[config.mk]
export PLATFORM = ihp-sg13g2
export DESIGN_NAME = muldiv_ctrl_flat
export DESIGN_NICKNAME = d
export VERILOG_FILES = /design/src/rtl/muldiv_ctrl_pkg.sv /design/src/rtl/muldiv_ctrl_if.sv /design/src/rtl/muldiv_ctrl_step.sv /design/src/rtl/muldiv_ctrl.sv /design/src/flat_wrapper.sv
export SDC_FILE = /design/constraint.sdc
export NUM_CORES = 1
export LEC_CHECK = 0
export BUFFER_PORTS_ARGS = -buffer_cell sg13g2_buf_4
export CORE_MARGIN = 24
export CORE_UTILIZATION = 57
export DETAILED_ROUTE_END_ITERATION = 8
export PLACE_DENSITY_LB_ADDON = 0.3
export RECOVER_POWER = 25
export SLEW_MARGIN = 20
export SYNTH_ARGS = -nofsm -noshare
export SYNTH_HDL_FRONTEND = slang
export SYNTH_SLANG_ARGS = --single-unit
[constraint.sdc]
create_clock -name clk -period 3.25 [get_ports clk]
set_clock_uncertainty 0.15 [all_clocks]
set_input_delay 0.1625 -clock clk [delete_from_list [all_inputs] [get_ports clk]]
set_output_delay 0.1625 -clock clk [all_outputs]
set_load 0.005 [all_outputs]
[src/rtl/muldiv_ctrl_pkg.sv]
// Shared definitions for the multiply/divide sequencer.
//   - FSM state and engine mode enums
//   - iteration count and MUL/DIV function codes
//   - mag32: magnitude of a 32-bit operand, when treated as signed
package muldiv_ctrl_pkg;

  localparam int unsigned W_DATA   = 32;
  localparam int unsigned MD_ITERS = 32;

  localparam logic [4:0] FUNC_MUL = 5'h18;
  localparam logic [4:0] FUNC_DIV = 5'h1A;

  typedef enum logic {MD_IDLE, MD_RUN} muldiv_state_t;
  typedef enum logic {MODE_MUL, MODE_DIV} muldiv_mode_t;

  function automatic logic [31:0] mag32(input logic [31:0] v, input logic sgn);
    return (sgn && v[31]) ? -v : v;
  endfunction

endpackage

[src/rtl/muldiv_ctrl_if.sv]
// EX-stage <-> muldiv sequencer bundle.
//   master (EX side): op_valid/op_func/op_sign/op_a/op_b, hi_write/lo_write, flush
//   slave  (muldiv) : stall (comb), busy (reg), hi, lo
interface muldiv_ctrl_if #(
  parameter int unsigned DATA_W = 32
) ();
  logic              op_valid;
  logic [4:0]        op_func;
  logic              op_sign;
  logic [DATA_W-1:0] op_a;
  logic [DATA_W-1:0] op_b;
  logic              hi_write;
  logic              lo_write;
  logic              flush;
  logic              stall;
  logic              busy;
  logic [DATA_W-1:0] hi;
  logic [DATA_W-1:0] lo;

  modport master (
    output op_valid, op_func, op_sign, op_a, op_b, hi_write, lo_write, flush,
    input  stall, busy, hi, lo
  );

  modport slave (
    input  op_valid, op_func, op_sign, op_a, op_b, hi_write, lo_write, flush,
    output stall, busy, hi, lo
  );
endinterface

[src/rtl/muldiv_ctrl_step.sv]
// muldiv_step: one combinational iteration of the muldiv engine.
//   mode     in  MODE_MUL: shift-add; MODE_DIV: restoring compare-subtract-shift
//   acc      in  64-bit working register ({acc_hi, multiplier} or {rem, quot})
//   opnd     in  multiplicand / divisor magnitude
//   acc_next out acc after one step
module muldiv_step
  import muldiv_ctrl_pkg::*;
(
  input  muldiv_mode_t mode,
  input  logic [63:0]  acc,
  input  logic [31:0]  opnd,
  output logic [63:0]  acc_next
);
  logic [32:0] sum;
  logic [32:0] rem_sh;
  logic [31:0] diff;

  always_comb begin
    // MUL: conditionally add multiplicand into the top half, then shift right,
    // keeping the carry as the new MSB.
    sum    = {1'b0, acc[63:32]} + (acc[0] ? {1'b0, opnd} : 33'd0);
    // DIV: shifted partial remainder needs 33 bits; the difference always fits 32.
    rem_sh = acc[63:31];
    diff   = rem_sh[31:0] - opnd;
    if (mode == MODE_MUL)
      acc_next = {sum, acc[31:1]};
    else if (rem_sh >= {1'b0, opnd})
      acc_next = {diff, acc[30:0], 1'b1};
    else
      acc_next = {rem_sh[31:0], acc[30:0], 1'b0};
  end
endmodule

[src/rtl/muldiv_ctrl.sv]
// muldiv_ctrl: EX-stage multiply/divide sequencer owning HI/LO.
//   clk, rst_n  clock, asynchronous active-low reset
//   md (slave)  op request, MTHI/MTLO, flush in; stall, busy, hi, lo out
// Iterative ops take 32 RUN cycles after the accept cycle; stall covers the
// accept cycle and the first 31 RUN cycles so the issuer leaves EX once.
module muldiv_ctrl
  import muldiv_ctrl_pkg::*;
#(
  parameter int unsigned DATA_W   = 32,
  parameter bit          MUL_FAST = 1'b0
) (
  input  logic          clk,
  input  logic          rst_n,
  muldiv_ctrl_if.slave  md
);
  muldiv_state_t     state, state_nx;
  muldiv_mode_t      mode;
  logic [4:0]        cnt;
  logic [63:0]       acc, acc_step, p_fix, a_ext, b_ext, fast_p;
  logic [DATA_W-1:0] opnd, a_orig, q_fix, r_fix;
  logic              neg_q, neg_r, b_zero;
  logic              is_md, accept, fast_mul, last, finish;

  muldiv_step u_step (
    .mode     (mode),
    .acc      (acc),
    .opnd     (opnd),
    .acc_next (acc_step)
  );

  always_comb begin
    is_md    = (md.op_func == FUNC_MUL) || (md.op_func == FUNC_DIV);
    accept   = (state == MD_IDLE) && md.op_valid && !md.flush && is_md;
    fast_mul = MUL_FAST && accept && (md.op_func == FUNC_MUL);
    last     = (cnt == 5'(MD_ITERS - 1));
    finish   = (state == MD_RUN) && last && !md.flush;

    state_nx = state;
    case (state)
      MD_IDLE: if (accept && !fast_mul) state_nx = MD_RUN;
      MD_RUN:  if (md.flush || last)    state_nx = MD_IDLE;
      default: state_nx = MD_IDLE;
    endcase

    md.stall = rst_n && ((accept && !fast_mul) ||
                         ((state == MD_RUN) && !last && !md.flush));

    // Sign fixup applied to the final step result on the closing edge.
    p_fix = neg_q ? -acc_step : acc_step;
    q_fix = neg_q ? -acc_step[31:0]  : acc_step[31:0];
    r_fix = neg_r ? -acc_step[63:32] : acc_step[63:32];

    // Low 64 bits of a 64x64 product of extended operands give the right
    // answer for both signed and unsigned.
    a_ext  = {{32{md.op_sign & md.op_a[31]}}, md.op_a};
    b_ext  = {{32{md.op_sign & md.op_b[31]}}, md.op_b};
    fast_p = a_ext * b_ext;
  end

  always_ff @(posedge clk or negedge rst_n) begin
    if (!rst_n) begin
      state  <= MD_IDLE;
      cnt    <= '0;
      acc    <= '0;
      opnd   <= '0;
      a_orig <= '0;
      mode   <= MODE_MUL;
      neg_q  <= 1'b0;
      neg_r  <= 1'b0;
      b_zero <= 1'b0;
      md.busy <= 1'b0;
      md.hi  <= '0;
      md.lo  <= '0;
    end else begin
      state   <= state_nx;
      md.busy <= (state_nx == MD_RUN);

      if (accept && !fast_mul) begin
        acc    <= {32'b0, mag32(md.op_a, md.op_sign)};
        opnd   <= mag32(md.op_b, md.op_sign);
        a_orig <= md.op_a;
        mode   <= (md.op_func == FUNC_DIV) ? MODE_DIV : MODE_MUL;
        neg_q  <= md.op_sign & (md.op_a[31] ^ md.op_b[31]);
        neg_r  <= md.op_sign & md.op_a[31];
        b_zero <= (md.op_b == '0);
        cnt    <= '0;
      end else if (state == MD_RUN) begin
        acc <= acc_step;
        cnt <= cnt + 5'd1;
      end

      if (fast_mul) begin
        {md.hi, md.lo} <= fast_p;
      end else if (finish) begin
        if (mode == MODE_MUL) begin
          {md.hi, md.lo} <= p_fix;
        end else if (b_zero) begin
          md.hi <= a_orig;
          md.lo <= '1;
        end else begin
          md.hi <= r_fix;
          md.lo <= q_fix;
        end
      end else if ((state == MD_IDLE) && md.op_valid && !md.flush) begin
        if (md.hi_write) md.hi <= md.op_a;
        if (md.lo_write) md.lo <= md.op_a;
      end
    end
  end
endmodule

[src/flat_wrapper.sv]
// flat-port wrapper written by rule: the top's interface ports become plain ports
module muldiv_ctrl_flat import muldiv_ctrl_pkg::*;
#(
  parameter int unsigned DATA_W   = 32,
  parameter bit          MUL_FAST = 1'b0
)
  (clk, rst_n, md_op_valid, md_op_func, md_op_sign, md_op_a, md_op_b, md_hi_write, md_lo_write, md_flush, md_stall, md_busy, md_hi, md_lo);
  muldiv_ctrl_if #(.DATA_W(DATA_W)) md_i ();
  input  logic clk;
  input  logic rst_n;
  input wire logic [$bits(md_i.op_valid)-1:0] md_op_valid;
  input wire logic [$bits(md_i.op_func)-1:0] md_op_func;
  input wire logic [$bits(md_i.op_sign)-1:0] md_op_sign;
  input wire logic [$bits(md_i.op_a)-1:0] md_op_a;
  input wire logic [$bits(md_i.op_b)-1:0] md_op_b;
  input wire logic [$bits(md_i.hi_write)-1:0] md_hi_write;
  input wire logic [$bits(md_i.lo_write)-1:0] md_lo_write;
  input wire logic [$bits(md_i.flush)-1:0] md_flush;
  output wire logic [$bits(md_i.stall)-1:0] md_stall;
  output wire logic [$bits(md_i.busy)-1:0] md_busy;
  output wire logic [$bits(md_i.hi)-1:0] md_hi;
  output wire logic [$bits(md_i.lo)-1:0] md_lo;
  assign md_i.op_valid = md_op_valid;
  assign md_i.op_func = md_op_func;
  assign md_i.op_sign = md_op_sign;
  assign md_i.op_a = md_op_a;
  assign md_i.op_b = md_op_b;
  assign md_i.hi_write = md_hi_write;
  assign md_i.lo_write = md_lo_write;
  assign md_i.flush = md_flush;
  assign md_stall = md_i.stall;
  assign md_busy = md_i.busy;
  assign md_hi = md_i.hi;
  assign md_lo = md_i.lo;
  muldiv_ctrl #(.DATA_W(DATA_W), .MUL_FAST(MUL_FAST)) u_core (.clk(clk), .rst_n(rst_n), .md(md_i));
endmodule
==> flow_summary_export.csv <==
group,metric,value,unit
finish,final_common_cell,"buf_1",
global_routing,grt-ovfl-total,0,
synthesis,synthSimpleGateAreaFrac,27.1,%
setup_path,critPathSlowestCell,"or4_1",
synthesis,synth_cell_types,39,
synthesis,synth_ff_type,"dfrbpq_1",
synthesis,synth_compound_area_share,20.3,%
synthesis,yosysWarnings,1,
global_routing,grt_pass1_wl,146,mm
setup_path,worst_setup_path_end_kind,"flop",
finish,multi_input_area,0.0222,mm^2
floorplan,fp.dieW,299,um
detailed_routing,drt_iter0_drc,1769,
synthesis,synth_area_per_cell,12.9,um^2
pwr,p_int,9.73,mW
status,violations,"setup timing",
min_path,min_path_type,"primary input to flop",
detailed_routing,wire_per_inst,29.5,um
placement,place.gp.congestion,0.563,
timing,worstMarginPinSlew,0.566,ns
timing,slew_headroom,77.4,%
pwr,seq_power_share,29.0,%
setup_path,crit_path_frequent_cell,"buf_1",
floorplan,tap_cells,0,
finish,layout.nets,3371,
setup_path,cp_slowest_stage_delay,0.25,ns
finish,drive_gt1_share,9.56,%
finish,syn_to_final_growth,17.6,%
timing,layout_setup_ws,-0.0937,ns
pwr,ir_drop,12.5,mV
synthesis,synth_comb_area_leader,"simple AND/OR/NAND/NOR gates",
floorplan,dieArea,0.0896,mm^2
clock_tree,cts_root_buf,"buf_8",
setup_path,worstSetupPathType,"flop to flop",
floorplan,rows,65,
finish,seq_area,0.00992,mm^2
clock_tree,cts_tree,"built",
global_routing,grt_start_max_net_pins,9,
setup_path,required,3.27,ns
pwr,p_sw,6.79,mW
finish,fin_util,68.6,%
timing,finalSetupViolations,12,
flow_run,maxCapViolations,0,
timing,fmax,299,MHz
timing,period_needed,3.34,ns
detailed_routing,drtPass1Iterations,5,
clock_tree,clkTransAtPathRegs,0.03,ns
synthesis,ys_seq_area_share,27.5,%
timing,fanout_violations,0,
synthesis,syn_inst,2789,
pwr,power_frac_clock,13.4,%
setup_path,cp_max_fo,6,
setup_path,crit_chain,"nor2b_1, a221oi_1, buf_1, nor4_2, a221oi_1, buf_2, nand3b_1, buf_1, buf_1, nand4_1, a21oi_2, buf_1, a221oi_1, nor2b_2, buf_1, nand4_1, or2_1, or4_1, nand2b_2, o21ai_1, xnor2_1, a21oi_2, a22oi_1",
placement,port_buffers,141,
clock_tree,clock_latency,0.32,ns
finish,antenna_cells,0,
detailed_routing,antenna_left,0,
setup_path,crit_arrival,3.37,ns
setup_path,critPathLaunchType,"flop",
pwr,comb_power_share,57.7,%
clock_tree,cts_max_level,2,
floorplan,io-pin-count,142,
status,outcome,"finished, violations left",
floorplan,coreArea,0.0617,mm^2
detailed_routing,drc,0,
synthesis,synthesis.area,0.0360,mm^2
timing,drv_slew,0,
synthesis,synth.mux.area_fraction,3.78,%
pwr,power_density,390,mW/mm^2
detailed_routing,via_per_inst,6.82,
finish,layout_common_cells,"553 x buf_1, 317 x o21ai_1, 283 x nand2_1, 191 x dfrbpq_1, 185 x nor2_1",
floorplan,die_h,299,um
detailed_routing,vias,22500,
clock_tree,cts_buffers,31,
timing,rsz0062_at_grt,"true",
global_routing,grt_pass1_vias,20900,
timing,period_share,103,%
timing,hold_viol,0,
placement,hpwl,76.8,mm
setup_path,regToRegSetupSlack,-0.09,ns
pwr,sw_frac_of_total,41.1,%
floorplan,initial_core_util,58.4,%
synthesis,synthXorXnorAreaFrac,9.76,%
synthesis,synth_nets,2865,
clock_tree,cts.path.max_buffers,3,
global_routing,grt_usage,13.6,%
finish,fillers,3088,
placement,pre_cts_slack,-0.128,ns
global_routing,antenna_found_initial,0,
pwr,power.leakage,1480,nW
clock_tree,cts_sinks,202,
detailed_routing,drt_wl_total,97.4,mm
synthesis,synth_seq_cells,202,
synth_stat cells, types with 7 or more instances:
master    number  area, um^2
o21ai_1      317        2880
nand2_1      289        2100
buf_1        236        1710
dfrbpq_1     202        9900
nor2_1       189        1370
a21oi_1      180        1630
xnor2_1      161        2340
nand3_1       97         880
inv_1         92         501
a221oi_1      86        1250
xor2_1        81        1180
nor3_1        80         726
buf_2         76         689
mux2_1        75        1360
nand2b_1      71         644
and2_1        68         617
a22oi_1       65         705
a21o_1        58         737
nor2b_1       56         508
nand4_1       47         512
buf_4         46         668
or2_1         34         308
and3_1        30         381
or3_1         22         279
buf_8         21         495
and4_1        19         276
nor4_1        18         196
or4_1         15         218
nor4_2        13         283
nand3b_1      10         127
nor3_2        10         163
a21oi_2        7         102
kinds of logic after synthesis:
kind of cell    after synthesis
simple gates               1081
flops                       202
xor+xnor                    242
buf+inv                     476
compound gates              713
mux                          75
layer usage:
layer / share of wire (%) / routed length [um] / vias to the layer above / GRT usage [%]
Metal1: - / - / 10700 / -
Metal2: 47 / 46000 / 10400 / 33.8
Metal3: 43 / 41700 / 1334 / 20.8
Metal5: 0.32 / 312 / - / 0.0729
Metal4: 9.6 / 9300 / 31 / 0.870
registers in the layout, indices dropped and copies added, names as in the netlist:
name	count
u_core.md.hi	32
u_core.a_orig	32
u_core.neg_r	1
u_core.cnt	5
u_core.opnd	32
u_core.mode	1
u_core.md.lo	32
u_core.b_zero	1
u_core.md.busy	1
u_core.neg_q	1
u_core.acc	64
repair_timing:
item                                    4_1_cts  5_1_grt
pin swaps                                    16       83
hold buffers                                 73        0
endpoints found under the setup margin       23       45
gates resized for setup                      13      100
setup buffers                                14       73
hold endpoints to repair                    128        0
path summary, 6_finish.rpt:
| kind | from | endpoint | depth (start not counted) |
|---|---|---|---|
| max | u_core.acc[32] | u_core.md.hi[29] | 23 |
| min | md_op_b[0] | u_core.opnd[2] | 5 |
| max reg2reg | u_core.acc[32] | u_core.md.hi[29] | 23 |
| min reg2reg | u_core.a_orig[15] | u_core.a_orig[15] | 2 |
| max in group asynchronous | rst_n | u_core.acc[15] | 6 |
| min in group asynchronous | rst_n | u_core.opnd[25] | 2 |
power by group through the flow:
| stage | clock [mW] | sequential (mW) | combinational [mW] |
|---|---|---|---|
| floorplan | 0 | 4.48 | 6.79 |
| global placement | 0 | 4.77 | 8.54 |
| detailed placement | 0 | 4.79 | 8.74 |
| CTS | 2.19 | 4.77 | 8.96 |
| global route | 2.28 | 4.84 | 10.3 |
| finish | 2.21 | 4.79 | 9.54 |
worst max-delay path: cells and delay by family (launching register included):
kind | cells | cell delay (ns)
DFF | 1 | 0.20
and+or+nand+nor | 9 | 1.35
xor gates and xnor gates | 1 | 0.13
AOI/OAI and AO/OA | 7 | 0.76
buffers and inverters | 6 | 0.62
layout make-up:
cell class | instances | share of cell area, %
flip-flops and latches | 202 | 23.4
repair buffers | 854 | 19.4
inverters | 95 | 1.23
clock buffers | 34 | 3.39
multi-input cells | 2111 | 52.5
per-stage QoR:
stage / total power [mW] / instance area, um^2 / hold slack (ns) / instances / setup TNS (ns)
after floorplan: 11.3 / 36000 / 0.108 / 2789 / 0
after global placement: 13.3 / 38600 / 0.127 / 3103 / -0.0716
after detailed placement: 13.5 / 38600 / 0.132 / 3103 / -1.10
after CTS: 15.9 / 41400 / 0.0127 / 3224 / 0
after global routing: 17.4 / 42300 / 0.0112 / 3296 / -4.09
final: 16.5 / 42300 / 0.0310 / 3296 / -0.612
Power figures use the tool's default switching activity.
